This design was run with modified .lib files in place of the original ASAP7 PDK's. Gate delays, capacitances and power were changed (see the excerpt below), so these are not the results of the original ASAP7. The PDK's .lef, .gds and wire RC files are unchanged.

## src/rtl/psk_pkg.sv

```systemverilog
// Shared PSK definitions: FSM state encoding and default constellation amplitudes.
// Both the mapper and the demapper import this package.
package psk_pkg;

   typedef enum logic {
      IDLE   = 1'b0,
      ACTIVE = 1'b1
   } psk_state_t;

   localparam int IQ_W_DEF     = 12;
   localparam int AMP_BPSK_DEF = 2047;
   localparam int AMP_QPSK_DEF = 1448;

   // Wide enough for rep_cnt with SPS up to 255.
   localparam int REP_W = 8;

endpackage

```

## src/rtl/psk_const_lut.sv

```systemverilog
// Combinational constellation map from symbol bits and the BPSK flag to an (I,Q) pair.
// The amplitudes are the exact parameter values, sign-extended to IQ_W.
module psk_const_lut
   import psk_pkg::*;
#(
   parameter int IQ_W     = IQ_W_DEF,
   parameter int AMP_BPSK = AMP_BPSK_DEF,
   parameter int AMP_QPSK = AMP_QPSK_DEF
) (
   input  logic [1:0]             bits,
   input  logic                   is_bpsk,
   output logic signed [IQ_W-1:0] i_val,
   output logic signed [IQ_W-1:0] q_val
);

   localparam logic signed [IQ_W-1:0] B_POS = IQ_W'(AMP_BPSK);
   localparam logic signed [IQ_W-1:0] B_NEG = IQ_W'(-AMP_BPSK);
   localparam logic signed [IQ_W-1:0] Q_POS = IQ_W'(AMP_QPSK);
   localparam logic signed [IQ_W-1:0] Q_NEG = IQ_W'(-AMP_QPSK);

   // BPSK uses bit0 on I only; QPSK takes I from bits[1] and Q from bits[0].
   always_comb begin
      i_val = '0;
      q_val = '0;
      if (is_bpsk) begin
         i_val = bits[0] ? B_NEG : B_POS;
      end else begin
         i_val = bits[1] ? Q_NEG : Q_POS;
         q_val = bits[0] ? Q_NEG : Q_POS;
      end
   end

endmodule

```

## src/rtl/psk_mapper.sv

```systemverilog
// BPSK/QPSK symbol mapper: takes one symbol per AXIS beat and repeats the mapped (I,Q)
// pair SPS times on the master side, tracking packets with a two-state FSM.
module psk_mapper
   import psk_pkg::*;
#(
   parameter int BYTES    = 1,
   parameter int SPS      = 1,
   parameter int IQ_W     = IQ_W_DEF,
   parameter int AMP_BPSK = AMP_BPSK_DEF,
   parameter int AMP_QPSK = AMP_QPSK_DEF
) (
   input  logic                   clk,
   input  logic                   rst_n,
   input  logic [BYTES*8-1:0]     s_tdata,
   input  logic                   s_tvalid,
   output logic                   s_tready,
   input  logic                   s_tlast,
   input  logic                   s_tuser,
   output logic signed [IQ_W-1:0] m_i,
   output logic signed [IQ_W-1:0] m_q,
   output logic                   m_tvalid,
   input  logic                   m_tready,
   output logic                   m_tlast,
   output logic                   sym_strobe,
   output logic                   underrun,
   output logic [15:0]            pkt_cnt,
   output psk_state_t             fsm_state
);

   localparam logic [REP_W-1:0] LAST_REP = REP_W'(SPS - 1);

   psk_state_t             state;
   logic                   full;
   logic                   hold_last;
   logic [REP_W-1:0]       rep_cnt;
   logic signed [IQ_W-1:0] hold_i;
   logic signed [IQ_W-1:0] hold_q;
   logic signed [IQ_W-1:0] lut_i;
   logic signed [IQ_W-1:0] lut_q;
   logic [15:0]            pkt_q;
   logic                   underrun_q;

   logic last_rep;
   logic m_hs;
   logic fin;
   logic ready_int;
   logic s_hs;
   logic unused_tdata;

   assign unused_tdata = ^s_tdata[BYTES*8-1:2];

   psk_const_lut #(
      .IQ_W     (IQ_W),
      .AMP_BPSK (AMP_BPSK),
      .AMP_QPSK (AMP_QPSK)
   ) u_lut (
      .bits    (s_tdata[1:0]),
      .is_bpsk (s_tuser),
      .i_val   (lut_i),
      .q_val   (lut_q)
   );

   // Handshakes: a beat transfers on a side in any cycle where valid and ready are both
   // high at the rising edge of clk; valid never waits on ready, and the master side holds
   // data stable while valid is high and ready is low. s_tready also opens on the final
   // accepted repetition so back-to-back symbols flow without a bubble.
   assign last_rep  = (rep_cnt == LAST_REP);
   assign m_hs      = full && m_tready;
   assign fin       = m_hs && last_rep;
   assign ready_int = !full || fin;
   assign s_hs      = s_tvalid && ready_int;

   // Outputs are gated by rst_n so they read zero for the whole reset interval.
   assign s_tready   = rst_n && ready_int;
   assign m_tvalid   = rst_n && full;
   assign m_i        = m_tvalid ? hold_i : '0;
   assign m_q        = m_tvalid ? hold_q : '0;
   assign m_tlast    = m_tvalid && hold_last && last_rep;
   assign sym_strobe = m_tvalid && (rep_cnt == '0);
   assign underrun   = rst_n && underrun_q;
   assign pkt_cnt    = rst_n ? pkt_q : '0;
   assign fsm_state  = state;

   always_ff @(posedge clk) begin
      if (!rst_n) begin
         state      <= IDLE;
         full       <= 1'b0;
         hold_last  <= 1'b0;
         rep_cnt    <= '0;
         hold_i     <= '0;
         hold_q     <= '0;
         pkt_q      <= '0;
         underrun_q <= 1'b0;
      end else begin
         underrun_q <= (state == ACTIVE) && fin && !hold_last && !s_tvalid;

         if (s_hs) begin
            full      <= 1'b1;
            hold_i    <= lut_i;
            hold_q    <= lut_q;
            hold_last <= s_tlast;
            rep_cnt   <= '0;
         end else if (fin) begin
            full    <= 1'b0;
            rep_cnt <= '0;
         end else if (m_hs) begin
            rep_cnt <= rep_cnt + 1'b1;
         end

         if (fin && hold_last) begin
            pkt_q <= pkt_q + 16'd1;
         end

         // A new symbol taken in the same cycle as the tlast repetition opens the next packet.
         if (state == IDLE) begin
            if (s_hs) state <= ACTIVE;
         end else begin
            if (fin && hold_last && !s_hs) state <= IDLE;
         end
      end
   end

endmodule

```

## config.mk

```make
export PLATFORM = asap7
export DESIGN_NAME = psk_mapper
export DESIGN_NICKNAME = d
export VERILOG_FILES = /design/src/rtl/psk_pkg.sv /design/src/rtl/psk_const_lut.sv /design/src/rtl/psk_mapper.sv
export SDC_FILE = /design/constraint.sdc
export NUM_CORES = 1
export LEC_CHECK = 0
export ABC_AREA = 1
export BUFFER_PORTS_ARGS = -buffer_cell BUFx2_ASAP7_75t_R
export CAP_MARGIN = 20
export CORE_ASPECT_RATIO = 0.9
export CORE_UTILIZATION = 55
export CORNER = TC
export CTS_CLUSTER_DIAMETER = 25
export DETAILED_ROUTE_END_ITERATION = 6
export PLACE_DENSITY = 0.82
export SKIP_CTS_REPAIR_TIMING = 1
export SLEW_MARGIN = 20
export SYNTH_ARGS = -nofsm -noshare
export SYNTH_HDL_FRONTEND = slang
export SYNTH_SLANG_ARGS = --single-unit
export TC_NLDM_LIB_FILES = /design/modified/asap7sc7p5t_AO_RVT_TT_nldm_211120.lib /design/modified/asap7sc7p5t_INVBUF_RVT_TT_nldm_220122.lib /design/modified/asap7sc7p5t_OA_RVT_TT_nldm_211120.lib /design/modified/asap7sc7p5t_SIMPLE_RVT_TT_nldm_211120.lib /design/modified/asap7sc7p5t_SEQ_RVT_TT_nldm_220123.lib
```

## constraint.sdc

```tcl
# times in ps, capacitances in fF
create_clock -name clk -period 323 [get_ports clk]
set_input_delay 16.15 -clock clk [delete_from_list [all_inputs] [get_ports clk]]
set_output_delay 16.15 -clock clk [all_outputs]
set_load 3 [all_outputs]
```

## asap7_excerpts/config.mk

```make
# Excerpt of asap7/config.mk
# A value set with ?= is a default, which the design's own settings replace.
export DONT_USE_CELLS          = *x1p*_ASAP7* *xp*_ASAP7*
export DONT_USE_CELLS          += SDF* ICG*
export IO_PLACER_H             ?= M4
export IO_PLACER_V             ?= M5
export MIN_ROUTING_LAYER       ?= M2
export MIN_CLK_ROUTING_LAYER   ?= M4
export MAX_ROUTING_LAYER       ?= M7
```

## asap7_excerpts/tech.lef

```lef
# Excerpt of asap7/lef/asap7_tech_1x_201209.lef
LAYER M2
  TYPE ROUTING ;
  DIRECTION HORIZONTAL ;
  WIDTH 0.018 ;
  PITCH 0.045 0.036 ;
END M2
LAYER M3
  TYPE ROUTING ;
  DIRECTION VERTICAL ;
  PITCH 0.036 ;
  WIDTH 0.018 ;
END M3
LAYER M4
  TYPE ROUTING ;
  DIRECTION HORIZONTAL ;
  PITCH 0.048 ;
  WIDTH 0.024 ;
END M4
LAYER M5
  TYPE ROUTING ;
  DIRECTION VERTICAL ;
  PITCH 0.048 ;
  WIDTH 0.024 ;
END M5
LAYER M6
  TYPE ROUTING ;
  DIRECTION HORIZONTAL ;
  PITCH 0.064 ;
  WIDTH 0.032 ;
END M6
LAYER M7
  TYPE ROUTING ;
  DIRECTION VERTICAL ;
  PITCH 0.064 ;
  WIDTH 0.032 ;
  TYPE ROUTING ;
  DIRECTION VERTICAL ;
END M7
# Excerpt of asap7/lef/asap7sc7p5t_28_R_1x_220121a.lef
SITE asap7sc7p5t
  CLASS CORE ;
  SIZE 0.054 BY 0.270 ;
END asap7sc7p5t
```

## asap7_excerpts/setRC.tcl

```tcl
# Excerpt of asap7/setRC.tcl
# Resistance in kohm and capacitance in fF, per um of wire. Final timing uses extracted values instead.
set_layer_rc -layer M2 -resistance 4.62311E-02 -capacitance 1.84542E-01
set_layer_rc -layer M3 -resistance 3.63251E-02 -capacitance 1.53955E-01
set_layer_rc -layer M4 -resistance 2.03083E-02 -capacitance 1.89434E-01
set_layer_rc -layer M5 -resistance 1.93005E-02 -capacitance 1.71593E-01
set_layer_rc -layer M6 -resistance 1.18619E-02 -capacitance 1.76146E-01
set_layer_rc -layer M7 -resistance 1.25311E-02 -capacitance 1.47030E-01
set_wire_rc -signal -resistance 3.23151E-02 -capacitance 1.73323E-01
set_wire_rc -clock -resistance 5.13971E-02 -capacitance 1.44549E-01
```

## asap7_excerpts/modified/cells.lib

```liberty
/* Modified .lib (not the original ASAP7 values) */
/* Excerpt of the modified library that the flow read. Cells: for some kinds of gate, the type with
   the most instances after synthesis of run 1. It also covers part of the worst setup path after
   synthesis of run 1. Some of that path's arcs have their delay table, with only the index points
   near the path's slews and loads. The other tables are samples, cut to their first index points.
   All files have the units and conditions of the first. Other cells, attributes and tables are
   omitted. */
/* /design/modified/asap7sc7p5t_AO_RVT_TT_nldm_211120.lib (modified) */
library (asap7sc7p5t_AO_RVT_TT_nldm_211120) {
  delay_model : table_lookup;
  capacitive_load_unit (1,ff);
  leakage_power_unit : "1pW";
  time_unit : "1ps";
  voltage_unit : "1V";
  nom_voltage : 0.7;
  lu_table_template (delay_template_7x7_x1) {
    variable_1 : input_net_transition;
    variable_2 : total_output_net_capacitance;
  }
  cell (AO21x1_ASAP7_75t_R) {
    area : 0.08748;
    leakage_power () {
      value : 280.279;
    }
    pin (Y) {
      direction : output;
      function : "(A1 * A2) + (B)";
      timing () {
        related_pin : "A1";
        timing_sense : positive_unate;
        timing_type : combinational;
        cell_rise (delay_template_7x7_x1) {
          index_1 ("5, 10, 20");
          index_2 ("0.72, 1.44");
          values ( \
            "14.1359, 16.9105", \
            "15.0752, 17.8484", \
            "16.8006, 19.5767" \
          );
        }
      }
    }
    pin (A1) {
      direction : input;
      capacitance : 0.622748;
    }
    pin (A2) {
      direction : input;
      capacitance : 0.638422;
    }
    pin (B) {
      direction : input;
      capacitance : 0.639225;
    }
  }
}
/* /design/modified/asap7sc7p5t_INVBUF_RVT_TT_nldm_220122.lib (modified) */
library (asap7sc7p5t_INVBUF_RVT_TT_nldm_211120) {
  lu_table_template (delay_template_7x7_x1) {
    variable_1 : input_net_transition;
    variable_2 : total_output_net_capacitance;
  }
  cell (BUFx12f_ASAP7_75t_R) {
    area : 0.26244;
    pin (Y) {
      direction : output;
      function : "A";
      timing () {
        related_pin : "A";
        timing_sense : positive_unate;
        timing_type : combinational;
        cell_fall (delay_template_7x7_x1) {
          index_1 ("20, 40");
          index_2 ("11.52, 23.04, 46.08");
          values ( \
            "13.669, 15.9089, 19.8939", \
            "17.1142, 19.416, 23.4406" \
          );
        }
      }
    }
    pin (A) {
      direction : input;
      capacitance : 2.71774;
    }
  }
  cell (BUFx2_ASAP7_75t_R) {
    area : 0.0729;
    leakage_power () {
      value : 177.354;
    }
    pin (Y) {
      direction : output;
      function : "A";
    }
    pin (A) {
      direction : input;
      capacitance : 0.619764;
    }
  }
  cell (INVx1_ASAP7_75t_R) {
    area : 0.04374;
    leakage_power () {
      value : 101.294;
    }
    pin (Y) {
      direction : output;
      function : "!A";
      timing () {
        related_pin : "A";
        timing_sense : negative_unate;
        timing_type : combinational;
        cell_rise (delay_template_7x7_x1) {
          index_1 ("5, 10");
          index_2 ("0.72, 1.44, 2.88");
          values ( \
            "5.31851, 7.57776, 11.9931", \
            "6.69851, 8.94424, 13.3309" \
          );
        }
      }
    }
    pin (A) {
      direction : input;
      capacitance : 0.719116;
    }
  }
}
/* /design/modified/asap7sc7p5t_OA_RVT_TT_nldm_211120.lib (modified) */
library (asap7sc7p5t_OA_RVT_TT_nldm_211120) {
  lu_table_template (delay_template_7x7_x1) {
    variable_1 : input_net_transition;
    variable_2 : total_output_net_capacitance;
  }
  cell (OA21x2_ASAP7_75t_R) {
    area : 0.10206;
    leakage_power () {
      value : 348.531;
    }
    pin (Y) {
      direction : output;
      function : "(A1 * B) + (A2 * B)";
      timing () {
        related_pin : "A1";
        timing_sense : positive_unate;
        timing_type : combinational;
        cell_rise (delay_template_7x7_x1) {
          index_1 ("5, 10");
          index_2 ("1.44, 2.88");
          values ( \
            "17.8797, 21.0058", \
            "19.1689, 22.2929" \
          );
        }
      }
    }
    pin (A1) {
      direction : input;
      capacitance : 0.809839;
    }
    pin (A2) {
      direction : input;
      capacitance : 0.853941;
    }
    pin (B) {
      direction : input;
      capacitance : 0.836075;
    }
  }
}
/* /design/modified/asap7sc7p5t_SIMPLE_RVT_TT_nldm_211120.lib (modified) */
library (asap7sc7p5t_SIMPLE_RVT_TT_nldm_211120) {
  lu_table_template (delay_template_7x7_x1) {
    variable_1 : input_net_transition;
    variable_2 : total_output_net_capacitance;
  }
  power_lut_template (power_template_7x7_x1) {
    variable_1 : input_transition_time;
    variable_2 : total_output_net_capacitance;
  }
  cell (AND3x1_ASAP7_75t_R) {
    area : 0.08748;
    leakage_power () {
      value : 208.573;
    }
    pin (Y) {
      direction : output;
      function : "(A * B * C)";
      internal_power () {
        related_pin : "C";
        rise_power (power_template_7x7_x1) {
          index_1 ("5, 10, 20");
          index_2 ("0.72, 1.44");
          values ( \
            "0.0653819, 0.0682339", \
            "0.0632318, 0.0659532", \
            "0.0600622, 0.0625312" \
          );
        }
      }
    }
    pin (A) {
      direction : input;
      capacitance : 0.748989;
    }
    pin (B) {
      direction : input;
      capacitance : 0.702329;
    }
    pin (C) {
      direction : input;
      capacitance : 0.701408;
    }
  }
  cell (AND3x4_ASAP7_75t_R) {
    area : 0.20412;
    pin (Y) {
      direction : output;
      function : "(A * B * C)";
      timing () {
        related_pin : "C";
        timing_sense : positive_unate;
        timing_type : combinational;
        cell_fall (delay_template_7x7_x1) {
          index_1 ("20, 40");
          index_2 ("2.88, 5.76");
          values ( \
            "18.3087, 20.2842", \
            "22.5501, 24.5102" \
          );
        }
      }
    }
    pin (A) {
      direction : input;
      capacitance : 1.26354;
    }
    pin (B) {
      direction : input;
      capacitance : 1.21011;
    }
    pin (C) {
      direction : input;
      capacitance : 1.25068;
    }
  }
  cell (NAND2x1_ASAP7_75t_R) {
    area : 0.08748;
    leakage_power () {
      value : 163.312;
    }
    pin (Y) {
      direction : output;
      function : "(!A) + (!B)";
      timing () {
        related_pin : "A";
        timing_sense : negative_unate;
        timing_type : combinational;
        cell_rise (delay_template_7x7_x1) {
          index_1 ("5, 10");
          index_2 ("0.72, 1.44, 2.88");
          values ( \
            "7.78283, 10.006, 14.3421", \
            "9.06937, 11.3655, 15.6871" \
          );
        }
      }
    }
    pin (A) {
      direction : input;
      capacitance : 1.0595;
    }
    pin (B) {
      direction : input;
      capacitance : 1.05965;
    }
  }
  cell (NOR2x1_ASAP7_75t_R) {
    area : 0.08748;
    leakage_power () {
      value : 119.812;
    }
    pin (Y) {
      direction : output;
      function : "(!A * !B)";
      internal_power () {
        related_pin : "B";
        rise_power (power_template_7x7_x1) {
          index_1 ("5, 10");
          index_2 ("0.72, 1.44");
          values ( \
            "0.134568, 0.137205", \
            "0.130301, 0.13436" \
          );
        }
      }
    }
    pin (A) {
      direction : input;
      capacitance : 0.991346;
    }
    pin (B) {
      direction : input;
      capacitance : 1.00701;
    }
  }
  cell (NOR2x2_ASAP7_75t_R) {
    area : 0.1458;
    pin (Y) {
      direction : output;
      function : "(!A * !B)";
      timing () {
        related_pin : "A";
        timing_sense : negative_unate;
        timing_type : combinational;
        cell_fall (delay_template_7x7_x1) {
          index_1 ("5, 10, 20, 40, 80");
          index_2 ("1.44, 2.88, 5.76");
          values ( \
            "5.95869, 7.64694, 10.8957", \
            "7.10444, 8.77601, 12.0525", \
            "9.23882, 11.1697, 14.4605", \
            "12.276, 14.899, 19.0358", \
            "16.5131, 19.8989, 25.6603" \
          );
        }
      }
      timing () {
        related_pin : "B";
        timing_sense : negative_unate;
        timing_type : combinational;
        cell_rise (delay_template_7x7_x1) {
          index_1 ("5, 10");
          index_2 ("1.44, 2.88, 5.76, 11.52, 23.04");
          values ( \
            "5.67521, 7.65048, 11.568, 19.2252, 34.5301", \
            "6.72585, 8.75391, 12.6817, 20.3529, 35.7296" \
          );
        }
        cell_fall (delay_template_7x7_x1) {
          index_1 ("10, 20, 40");
          index_2 ("5.76, 11.52");
          values ( \
            "11.2203, 17.6673", \
            "13.6113, 20.0179", \
            "17.9131, 24.8931" \
          );
        }
      }
    }
    pin (A) {
      direction : input;
      capacitance : 1.91148;
    }
    pin (B) {
      direction : input;
      capacitance : 2.03032;
    }
  }
  cell (TIELOx1_ASAP7_75t_R) {
    area : 0.04374;
    leakage_power () {
      value : 2.56616;
    }
    pin (L) {
      direction : output;
      function : "0";
    }
  }
  cell (XNOR2x2_ASAP7_75t_R) {
    area : 0.16038;
    leakage_power () {
      value : 321.69;
    }
    pin (Y) {
      direction : output;
      function : "(A * B) + (!A * !B)";
      timing () {
        related_pin : "A";
        timing_sense : positive_unate;
        timing_type : combinational;
        when : "B";
        cell_rise (delay_template_7x7_x1) {
          index_1 ("5, 10, 20");
          index_2 ("1.44, 2.88");
          values ( \
            "18.0987, 21.1532", \
            "19.053, 22.107", \
            "20.911, 23.9549" \
          );
        }
      }
    }
    pin (A) {
      direction : input;
      capacitance : 1.245;
    }
    pin (B) {
      direction : input;
      capacitance : 1.20365;
    }
  }
}
/* /design/modified/asap7sc7p5t_SEQ_RVT_TT_nldm_220123.lib (modified) */
library (asap7sc7p5t_SEQ_RVT_TT_nldm_220123) {
  lu_table_template (delay_template_7x7) {
    variable_1 : input_net_transition;
    variable_2 : total_output_net_capacitance;
  }
  power_lut_template (passive_power_template_7x1) {
    variable_1 : input_transition_time;
  }
  cell (DFFHQNx1_ASAP7_75t_R) {
    area : 0.2916;
    leakage_power () {
      value : 555.964;
    }
    pin (QN) {
      direction : output;
      function : "IQN";
      timing () {
        related_pin : "CLK";
        timing_sense : non_unate;
        timing_type : rising_edge;
        cell_rise (delay_template_7x7) {
          index_1 ("5, 10, 20");
          index_2 ("5.76, 11.52");
          values ( \
            "69.3524, 91.8053", \
            "70.9969, 93.45", \
            "74.0938, 96.5466" \
          );
        }
      }
    }
    pin (CLK) {
      direction : input;
      capacitance : 0.469989;
      internal_power () {
        when : "(!D * !QN)";
        fall_power (passive_power_template_7x1) {
          index_1 ("5, 10, 20");
          values ( \
            "0.510715, 0.50766, 0.50241" \
          );
        }
      }
    }
    pin (D) {
      direction : input;
      capacitance : 0.553234;
    }
    ff (IQN,IQNN) {
      clocked_on : "CLK";
      next_state : "!D";
    }
  }
}
```

(results with the modified .lib)
Use of the excerpt's cells after synthesis of run 1

Instances and area:

| cell type                     | count | area of all instances (um^2) |
|---|---|---|
| NOR2x1                        | 49    | 4.287 |
| DFFHQNx1                      | 37    | 10.789 |
| INVx1                         | 30    | 1.312 |
| AND3x1                        | 26    | 2.274 |
| NOR2x2                        | 20    | 2.916 |
| BUFx2                         | 20    | 1.458 |
| NAND2x1                       | 11    | 0.962 |
| AO21x1                        | 9     | 0.787 |
| OA21x2                        | 6     | 0.612 |
| XNOR2x2                       | 2     | 0.321 |
| BUFx12f                       | 1     | 0.262 |
| AND3x4                        | 1     | 0.204 |
| TIELOx1                       | 1     | 0.044 |
| types not in the excerpt (15) | 54    | 6.094 |
| total                         | 267   | 32.324 |

Worst setup path after synthesis of run 1, arc by arc

No wires, ideal clock.

Kind: register to register
Clock arrival at the launching flip-flop: 0.0 ps

Arcs:

| cell type | pins      | edge in and out | input transition (ps) | fanout | output load (fF) | cell delay (ps) | arrival at the output (ps) |
|---|---|---|---|---|---|---|---|
| DFFHQNx1  | CLK to QN | rise to rise    | 0.0                   | 5      | 5.98             | 68.6            | 68.6 |
| NOR2x2    | A to Y    | rise to fall    | 59.5                  | 5      | 4.02             | 19.3            | 87.9 |
| AND3x4    | C to Y    | fall to fall    | 20.3                  | 3      | 4.63             | 19.6            | 107.4 |
| NOR2x2    | B to Y    | fall to rise    | 8.4                   | 5      | 6.62             | 13.5            | 120.9 |
| NOR2x2    | B to Y    | rise to fall    | 26.4                  | 8      | 7.73             | 17.2            | 138.1 |
| BUFx12f   | A to Y    | fall to fall    | 25.0                  | 10     | 18.07            | 15.8            | 153.9 |
| NOR2x2    | B to Y    | fall to rise    | 9.5                   | 1      | 1.84             | 7.2             | 161.1 |
| NOR2x2    | A to Y    | rise to fall    | 11.2                  | 1      | 2.02             | 8.1             | 169.2 |
| NOR2x2    | B to Y    | fall to rise    | 8.8                   | 1      | 0.55             | 5.2             | 174.4 |

Data arrival time: 174.4 ps
Data required time: 308.4 ps
Path slack: 134.0 ps

(results with the modified .lib)
==> flow_summary_export.csv, run 1 <==
group,metric,value,unit
outcome,outcome,"finished, final reports clean",
power,leakage,61.03,nW
global_routing,grt_start_max_net_pins,24,
synth,yosys-top-cells-area,"DFFHQNx1_ASAP7_75t_R, NOR2x1_ASAP7_75t_R, NOR2x2_ASAP7_75t_R",
power,netSwitchingPower,0.07470,mW
power,share_comb_of_total_power,13.9,%
synth,synth.avg_cell_area,0.1211,µm²
clock_tree,cts_tree,"done",
power,clkPwrFrac,36.1,%
power,power.share.switching,29.31,%
clock_tree,cts_max_level,2,
die,floorplan.die.width,10.08,µm
global_routing,grt_util_all_layers,7.053,%
sta,skew,2.780,ps
drt,dr_total_vias,2113,
final_layout,layout.cells.most_common,"BUFx2_ASAP7_75t_R",
sta,setup_repair_after_global_routing_missed_its_margin,"no",
die,fp.dieH,9.272,µm
global_routing,wire_length_of_the_first_global_routing_pass,858,µm
worst_setup_path,crit_path_cell_trace,"NOR2x2 > AND3x4 > NOR2x2 > NOR2x2 > AND2x2 > NOR2x2 > NOR2x2",
power,intPower,0.1801,mW
final_layout,nNetsFinal,319,
clock_tree,clock_tree.root_cell,"BUFx2_ASAP7_75t_R",
synth,mappedNetlistArea,32.32,µm²
min_path,min-delay-path-class,"primary input to flip-flop",
drt,firstDrtPassIters,2,
drt,via_per_inst,5.902,
worst_setup_path,critical_path.startpoint_type,"flip-flop",
die,dieArea,93.46,µm²
drt,detail_route.iter0.violations,49,
die,placeableCoreArea,56.48,µm²
sta,max_clock_freq,4592,MHz
power,vdd_ir_drop_max,2.405,mV
clock_tree,number_of_buffers_between_clock_root_and_the_deepest_sink,2,
worst_setup_path,critical_path_arrival,237,ps
job,max_cap_viol_count,0,
synth,synth.yosys.seq_area_share,33.38,%
synth,ys_seq_elements,37,
place,gp_routability_congestion,0.5157,
worst_setup_path,critical-path-max-stage-delay,75,ps
sta,timing_worst_slew_pin_value,85.87,ps
drt,m2Wirelength,204,µm
drt,postRouteAntennaNets,0,
final_layout,layout-drive-gt1-share,37.91,%
worst_setup_path,critical_path_peak_fanout,17,
place,hpwl,387.8,µm
worst_setup_path,critical_path_required,342,ps
synth,post_synth_inst_count,267,
drt,drcViolationCount,0,
worst_setup_path,worst_setup_path_startpoint,"full$_SDFFE_PN0P_",
synth,yosysWarnings,1,
die,rows,26,
worst_setup_path,r2r-start,"full$_SDFFE_PN0P_",
clock_tree,cts_made_buffers,5,
global_routing,first_global_vias,2057,
worst_setup_path,worst_path_max_delay_cell,"DFFHQNx1_ASAP7_75t_R",
clock_tree,worst_setup_hold_path_clk_slew,20,ps
min_path,holdCritStartpoint,"s_tvalid",
die,starting_density,57.23,%
sta,hold_viol_final,0,
power,power.sequential.fraction,50.0,%
final_layout,diodes_inserted,0,
worst_setup_path,crit_path_end_kind,"flip-flop",
place,io_buffer_count,50,
power,power_per_cell_area,6945,nW/µm²
drt,m3RoutedLength,227,µm
final_layout,utilization,64.97,%
sta,maxSlewHeadroom,73.17,%
worst_setup_path,setup.worst_path.class,"flip-flop to flip-flop",
final_layout,flow.area_growth_from_synthesis,13.53,%
sta,final-setup-viol-count,0,
clock_tree,clkSinkCount,37,
global_routing,gr-total-overflow,0,
sta,slew_violations,0,
sta,post_route_worst_hold_slack,1.722,ps
drt,detailed_route_wire_length_per_cell,1.399,µm
drt,wl_m4,43,µm
final_layout,post_layout_nonfiller_instances,358,
sta,min_period,217.8,ps
sta,finalCritPeriodShare,67.42,%
synth,synth_area_leader_cell,"DFFHQNx1_ASAP7_75t_R",
final_layout,layout_common_cells,"BUFx2_ASAP7_75t_R, NOR2x1_ASAP7_75t_R, DFFHQNx1_ASAP7_75t_R, INVx1_ASAP7_75t_R, AND3x1_ASAP7_75t_R",
worst_setup_path,cpMostUsedCell,"NOR2x2_ASAP7_75t_R",
synth,yosysUniqueCellTypes,28,
sta,setup-tns-final,0,ps
clock_tree,worstSkewPairLatency,30,ps
synth,netlist.area_leader.share,33.38,%
drt,wl,501,µm
place,place.detailed.instances,349,
die,design.portCount,60,
[power by group through the flow]
stage          Combinational [mW]  Sequential (mW)  Clock, mW
4_1_cts                    0.0356            0.127     0.0930
2_1_floorplan              0.0321            0.132          0
3_5_place_dp               0.0355            0.132          0
5_1_grt                    0.0374            0.127     0.0968
3_3_place_gp               0.0353            0.132          0
6_report                   0.0355            0.127     0.0921
[final cells by class]
class / instances / area, µm²
Fill cell: 318 / 19.79
Sequential cell: 37 / 10.79
Multi-Input combinational cell: 174 / 18.09
Inverter: 32 / 1.443
Tap cell: 52 / 1.516
Clock buffer: 8 / 0.9185
Timing Repair Buffer: 52 / 3.805
Tie cell: 3 / 0.1312
[worst paths after layout]
path / end / slack (ps) / depth (start not counted)
setup / recovery: hold_i[0]$_SDFFE_PN0P_ / 105 / 7
hold / removal: full$_SDFFE_PN0P_ / 2 / 2
setup reg to reg: hold_i[0]$_SDFFE_PN0P_ / 105 / 7
hold reg to reg: underrun_q$_SDFF_PN0_ / 44 / 1
[through the flow]
stage	setup slack (ps)	power (mW)	cell area (µm²)
detailed placement	105.6	0.1674	35.71
CTS	108.0	0.2560	36.63
finish	105.2	0.2549	36.70
global route	99.12	0.2616	36.70
floorplan	134.0	0.1637	32.41
global placement	105.9	0.1671	35.71
[sequential cells by signal, summed over array words and instances, names as in the netlist]
signal / flops
full: 1
underrun_q: 1
hold_q: 3
hold_last: 1
fsm_state: 1
hold_i: 6
pkt_q: 16
rep_cnt: 8
[cell families after synthesis]
kind of cell / count (synthesis) / share of synthesized area [%]
AOI/OAI and AO/OA: 22 / 6.856
xor gates and xnor gates: 3 / 1.488
buffers and inverters: 55 / 10.51
DFF: 37 / 33.38
other: 1 / 0.1353
and+or+nand+nor: 149 / 47.63
[per-layer routing]
layer  global-route usage, %  part of all wire (%)
M2                     16.15                    41
M3                     12.92                    45
M4                     2.653                   8.6
M5                     2.924                   5.0
M6                         0                     0
M7                         0                     0
[critical path: cells and delay by family (launching register included)]
kind             cells  cell delay [ps]
AND/OR/NAND/NOR      7              125
flip-flops           1               75
[Yosys cell counts]
cell type / instances
OA21x2_ASAP7_75t_R: 6
BUFx2_ASAP7_75t_R: 20
OAI21x1_ASAP7_75t_R: 4
NOR3x1_ASAP7_75t_R: 8
BUFx3_ASAP7_75t_R: 1
INVx3_ASAP7_75t_R: 1
AND4x2_ASAP7_75t_R: 1
NAND2x1_ASAP7_75t_R: 11
AND3x1_ASAP7_75t_R: 26
DFFHQNx1_ASAP7_75t_R: 37
AND4x1_ASAP7_75t_R: 8
NAND3x1_ASAP7_75t_R: 1
AO21x1_ASAP7_75t_R: 9
AOI21x1_ASAP7_75t_R: 3
XOR2x2_ASAP7_75t_R: 1
NOR2x2_ASAP7_75t_R: 20
AND2x2_ASAP7_75t_R: 18
BUFx12f_ASAP7_75t_R: 1
INVx1_ASAP7_75t_R: 30
TIELOx1_ASAP7_75t_R: 1
XNOR2x2_ASAP7_75t_R: 2
AND5x1_ASAP7_75t_R: 1
AND3x2_ASAP7_75t_R: 1
NOR2x1_ASAP7_75t_R: 49
AND3x4_ASAP7_75t_R: 1
BUFx6f_ASAP7_75t_R: 1
INVx2_ASAP7_75t_R: 1
NAND2x2_ASAP7_75t_R: 4
Note: power is estimated with default switching activity, not from simulation.
==> run 2, diff against run 1 <==
clock period = 210 ps   (was 323 ps; I/O delays follow)
(results with the modified .lib)
==> run 2 against run 1 <==
Effect of this change:
- first-iteration DRC count fell by 65%
- hold slack got worse by 0.089 ps
- count of clock-buffer cells in the layout did not move
- flip-flop and latch count did not move
- global-route usage fell by 0.17 points
- sequential power rose by 54%
- highest routed layer unchanged
==> flow_summary_export.csv, run 2 (synthesized netlist as in run 1, its figures left out) <==
group,metric,value,unit
clock_tree,worst_setup_hold_path_clk_slew,21,ps
place,hpwl,403,µm
place,io_buffer_count,50,
clock_tree,cts_max_level,2,
drt,m3RoutedLength,238,µm
die,dieArea,93.46,µm²
sta,setup_repair_after_global_routing_missed_its_margin,"no",
die,fp.dieH,9.272,µm
worst_setup_path,critical_path.startpoint_type,"flip-flop",
global_routing,grt_start_max_net_pins,29,
clock_tree,cts_made_buffers,5,
drt,via_per_inst,5.870,
final_layout,flip_flop_count_of_the_largest_register_after_layout,16,
min_path,min-delay-path-class,"primary input to flip-flop",
place,gp_routability_congestion,0.5124,
sta,setup-tns-final,0,ps
worst_setup_path,r2r-start,"rep_cnt[1]$_SDFFE_PP0P_",
worst_setup_path,critical_path_arrival,187,ps
min_path,timing.hold.worst_path_depth,5,
worst_setup_path,critical_path_peak_fanout,4,
drt,dr_total_vias,2166,
sta,maxSlewHeadroom,82.75,%
final_layout,diodes_inserted,0,
final_layout,layout.cells.most_common,"BUFx2_ASAP7_75t_R",
drt,m2Wirelength,206,µm
worst_setup_path,crit_path_end_kind,"output port",
drt,drcViolationCount,0,
clock_tree,clock_tree.root_cell,"BUFx2_ASAP7_75t_R",
outcome,outcome,"finished, final reports clean",
final_layout,regMostFlops,"pkt_q",
die,design.portCount,60,
sta,min_period,197.4,ps
global_routing,grt_util_all_layers,6.880,%
final_layout,layout_common_cells,"BUFx2_ASAP7_75t_R, NOR2x1_ASAP7_75t_R, DFFHQNx1_ASAP7_75t_R, INVx1_ASAP7_75t_R, AND3x1_ASAP7_75t_R",
die,starting_density,57.23,%
sta,finalCritPeriodShare,94.01,%
final_layout,largestRegisters,"pkt_q (16), rep_cnt (8), hold_i (6)",
job,max_cap_viol_count,0,
drt,postRouteAntennaNets,0,
power,power_per_cell_area,10550,nW/µm²
sta,timing_worst_slew_pin_value,55.19,ps
die,rows,26,
power,vdd_ir_drop_max,3.513,mV
clock_tree,number_of_buffers_between_clock_root_and_the_deepest_sink,2,
sta,skew,2.834,ps
clock_tree,cts_tree,"done",
worst_setup_path,rrSetupSlack,16,ps
clock_tree,worstSkewPairLatency,30,ps
worst_setup_path,setup.worst_path.class,"flip-flop to output port",
global_routing,gr-total-overflow,0,
drt,detailed_route_wire_length_per_cell,1.366,µm
final_layout,flow.area_growth_from_synthesis,16.87,%
final_layout,post_layout_nonfiller_instances,369,
sta,slew_violations,0,
global_routing,wire_length_of_the_first_global_routing_pass,834,µm
worst_setup_path,worstReg2RegEnd,"pkt_q[4]$_SDFFE_PN0P_",
drt,wl_m4,36,µm
drt,wl,504,µm
global_routing,first_global_vias,2053,
final_layout,layout-drive-gt1-share,40.06,%
sta,hold_viol_final,0,
sta,max_clock_freq,5065,MHz
die,placeableCoreArea,56.48,µm²
die,floorplan.die.width,10.08,µm
place,place.detailed.instances,356,
power,leakage,63.04,nW
clock_tree,clkSinkCount,37,
final_layout,nNetsFinal,330,
min_path,holdCritStartpoint,"s_tdata[0]",
worst_setup_path,critical_path_required,200,ps
worst_setup_path,r2r.worst_path.cells,6,
drt,detail_route.iter0.violations,17,
drt,firstDrtPassIters,2,
min_path,whs_endpoint,"hold_q[10]$_SDFFE_PN0P_",
sta,final-setup-viol-count,0,
final_layout,utilization,66.88,%
==> run 2: worst max-delay path by stage <==
stage                            startpoint                      end  cells after the start
finish              rep_cnt[1]$_SDFFE_PP0P_                 s_tready                      7
global route        rep_cnt[1]$_SDFFE_PP0P_                 s_tready                      7
CTS                 rep_cnt[1]$_SDFFE_PP0P_                 s_tready                      7
detailed placement  rep_cnt[1]$_SDFFE_PP0P_   pkt_q[11]$_SDFFE_PN0P_                      7
global placement    rep_cnt[1]$_SDFFE_PP0P_   pkt_q[11]$_SDFFE_PN0P_                      7
floorplan                 full$_SDFFE_PN0P_  hold_i[11]$_SDFFE_PN0P_                      8
==> run 2: area by class of cell <==
type,instances,area (µm²)
fillers,330,18.71
inverters,32,1.443
flip-flops and latches,37,10.79
repair buffers,63,4.884
clock buffers,8,0.9185
well taps,52,1.516
tie cells,3,0.1312
multi-input cells,174,18.09
==> run 2: critical path: stages, from the launching register on <==
cell and delay (ps):
DFFHQNx1_ASAP7_75t_R 68, NAND2x2_ASAP7_75t_R 18, NOR2x2_ASAP7_75t_R 11, AND3x4_ASAP7_75t_R 17
NOR2x2_ASAP7_75t_R 8, BUFx3_ASAP7_75t_R 13, NOR2x1_ASAP7_75t_R 7, BUFx2_ASAP7_75t_R 14
==> run 2: layer usage <==
metal	up-vias	track usage [%]	share of wire, %
M1	919	-	-
M2	1108	14.79	41
M3	101	13.15	47
M4	38	2.918	7.1
M5	0	2.834	4.6
M6	0	0	0
M7	-	0	0
==> run 2: report_power, final <==
group / total [mW] / switching (mW) / internal [mW]
registers: 0.195 / 0.00441 / 0.191
clock network: 0.143 / 0.0709 / 0.0717
logic: 0.0609 / 0.0418 / 0.0190
total: 0.399 / 0.117 / 0.281
==> run 2: per-stage QoR <==
stage / setup slack [ps] / hold WS (ps) / instance area, µm² / total power [mW]
floorplan: 20.97 / 13.86 / 32.41 / 0.2518
global placement: 20.09 / 25.92 / 36.49 / 0.2615
detailed placement: 18.84 / 26.21 / 36.49 / 0.2620
CTS: 12.45 / -9.349 / 37.41 / 0.3986
global route: 7.869 / 1.215 / 37.78 / 0.4080
finish: 12.58 / 1.633 / 37.78 / 0.3987
==> run 3, diff against run 2 <==
--- a/config.mk
+++ b/config.mk
@@ -10,9 +10,9 @@
 export CAP_MARGIN = 20
 export CORE_ASPECT_RATIO = 0.9
-export CORE_UTILIZATION = 55
+export CORE_UTILIZATION = 49
 export CORNER = TC
 export CTS_CLUSTER_DIAMETER = 25
 export DETAILED_ROUTE_END_ITERATION = 6
-export PLACE_DENSITY = 0.82
+export PLACE_DENSITY = 0.78
 export SKIP_CTS_REPAIR_TIMING = 1
 export SLEW_MARGIN = 20
==> constraint.sdc (replaced) <==
# times in ps, capacitances in fF
create_clock -name clk -period 160 [get_ports clk]
set_input_delay 24 -clock clk [delete_from_list [all_inputs] [get_ports clk]]
set_output_delay 24 -clock clk [all_outputs]
set_load 3 [all_outputs]
(results with the modified .lib)
==> run 3 against run 2 <==
Effect of this change:
- the flow now finishes with violations (setup timing)
- die area is 9.7% higher
- critical path depth stayed put
- clock power is 6% higher
- register-to-register slack worse by 34 ps
==> flow_summary_export.csv, run 3 (synthesized netlist as in run 1, its figures left out) <==
group,metric,value,unit
power,vdd_ir_drop_max,4.567,mV
final_layout,layout.cell_area.non_filler,44.51,µm²
worst_setup_path,crit_path_end_kind,"output port",
worst_setup_path,critical_path_required,136,ps
sta,hold_viol_final,0,
sta,slew_violations,0,
sta,finalCritPeriodShare,117.9,%
drt,wl,584,µm
die,floorplan.die.width,10.56,µm
clock_tree,number_of_buffers_between_clock_root_and_the_deepest_sink,2,
drt,dr_total_vias,2379,
power,power_per_cell_area,11540,nW/µm²
place,detailedPlace.worstSlack,-9.488,ps
sta,maxSlewHeadroom,80.20,%
power,power,0.5135,mW
die,fp.dieH,9.705,µm
sta,setup_repair_after_global_routing_missed_its_margin,"yes",
drt,firstDrtPassIters,4,
die,rows,28,
global_routing,wire_length_of_the_first_global_routing_pass,917,µm
final_layout,layout_common_cells,"BUFx3_ASAP7_75t_R, NOR2x1_ASAP7_75t_R, DFFHQNx1_ASAP7_75t_R, BUFx2_ASAP7_75t_R, NOR2x2_ASAP7_75t_R",
power,leakage,84.16,nW
drt,detail_route.iter0.violations,34,
min_path,min-delay-path-class,"primary input to flip-flop",
sta,max_clock_freq,5303,MHz
drt,detailed_route_wire_length_per_cell,1.404,µm
drt,drcViolationCount,0,
final_layout,largestRegisters,"pkt_q (16), rep_cnt (8), hold_i (6)",
clock_tree,cts_max_level,2,
outcome,violations,"setup timing",
place,hpwl,434.7,µm
clock_tree,worst_setup_hold_path_clk_slew,19,ps
sta,min_period,188.6,ps
clock_tree,clock_tree.root_cell,"BUFx2_ASAP7_75t_R",
global_routing,grt_util_all_layers,6.855,%
clock_tree,clkSinkCount,37,
clock_tree,cts_made_buffers,5,
drt,via_per_inst,5.719,
outcome,outcome,"complete, but fails checks",
global_routing,first_global_vias,2206,
worst_setup_path,critical_path.startpoint_type,"flip-flop",
sta,timing.final.ws_setup,-28.58,ps
final_layout,flip_flop_count_of_the_largest_register_after_layout,16,
job,max_cap_viol_count,0,
place,io_buffer_count,50,
worst_setup_path,critical_path_peak_fanout,4,
sta,timing_worst_slew_pin_value,63.36,ps
final_layout,layout-drive-gt1-share,53.33,%
die,dieArea,102.5,µm²
clock_tree,cts_tree,"done",
drt,postRouteAntennaNets,0,
final_layout,flow.area_growth_from_synthesis,37.71,%
die,starting_density,50.11,%
global_routing,gr-total-overflow,0,
final_layout,diodes_inserted,0,
final_layout,nNetsFinal,373,
place,postPlaceCellArea,39.99,µm²
die,design.portCount,60,
global_routing,grt_start_max_net_pins,34,
worst_setup_path,setup.worst_path.class,"flip-flop to output port",
sta,setup-tns-final,-797.0,ps
sta,skew,3.545,ps
die,placeableCoreArea,64.50,µm²
final_layout,utilization,69.01,%
sta,final-setup-viol-count,52,
final_layout,layout.cells.most_common,"BUFx3_ASAP7_75t_R",
worst_setup_path,critical_path_arrival,165,ps
final_layout,regMostFlops,"pkt_q",
place,gp_routability_congestion,0.5184,
clock_tree,worstSkewPairLatency,31,ps
run 3: changes by cell type in the layout (fill, tap and decap cells not counted), sizes merged:
cell,delta
BUF,+43
run 3: worst paths after layout:
check / slack (ps) / endpoint / startpoint / cells after the start
max reg2reg: -18 / pkt_q[8]$_SDFFE_PN0P_ / rep_cnt[2]$_SDFFE_PP0P_ / 9
min reg2reg: 44 / underrun_q$_SDFF_PN0_ / hold_last$_SDFFE_PN0P_ / 1
min: 4 / hold_last$_SDFFE_PN0P_ / s_tlast / 3
max: -29 / s_tready / rep_cnt[2]$_SDFFE_PP0P_ / 7
run 3: critical path, cell delays in order (launching register included):
cell and delay [ps]:
DFFHQNx1_ASAP7_75t_R 55, NAND2x1_ASAP7_75t_R 15, NOR2x1_ASAP7_75t_R 12, AND3x4_ASAP7_75t_R 15
NOR2x2_ASAP7_75t_R 9, BUFx6f_ASAP7_75t_R 11, NOR2x2_ASAP7_75t_R 5, BUFx3_ASAP7_75t_R 12
run 3: layer usage:
metal  GRT usage (%)  routed length, µm
M5             2.176                 22
M3             12.88                290
M4             3.410                 50
M7                 0                  0
M2             15.09                220
M6                 0                  0
run 3: report_power, final:
group / leakage, nW / switching, mW / internal [mW]
sequential: 19.9 / 0.00590 / 0.251
clock: 0.931 / 0.0909 / 0.0616
combinational: 63.3 / 0.0643 / 0.0401
run 3: area by class of cell:
cell class	count	area, µm²
clock buffers	8	0.6853
fillers	329	19.99
inverters	32	1.604
multi-input cells	174	19.58
flip-flops and latches	37	10.80
well taps	56	1.633
tie cells	3	0.1312
repair buffers	106	10.07
run 3: metrics by stage:
| step | cells | hold slack, ps |
|---|---|---|
| after global routing | 416 | 2.047 |
| after CTS | 402 | 5.134 |
| after floorplan | 269 | 27.36 |
| after detailed placement | 394 | 40.28 |
| after global placement | 394 | 40.00 |
| final | 416 | 3.655 |
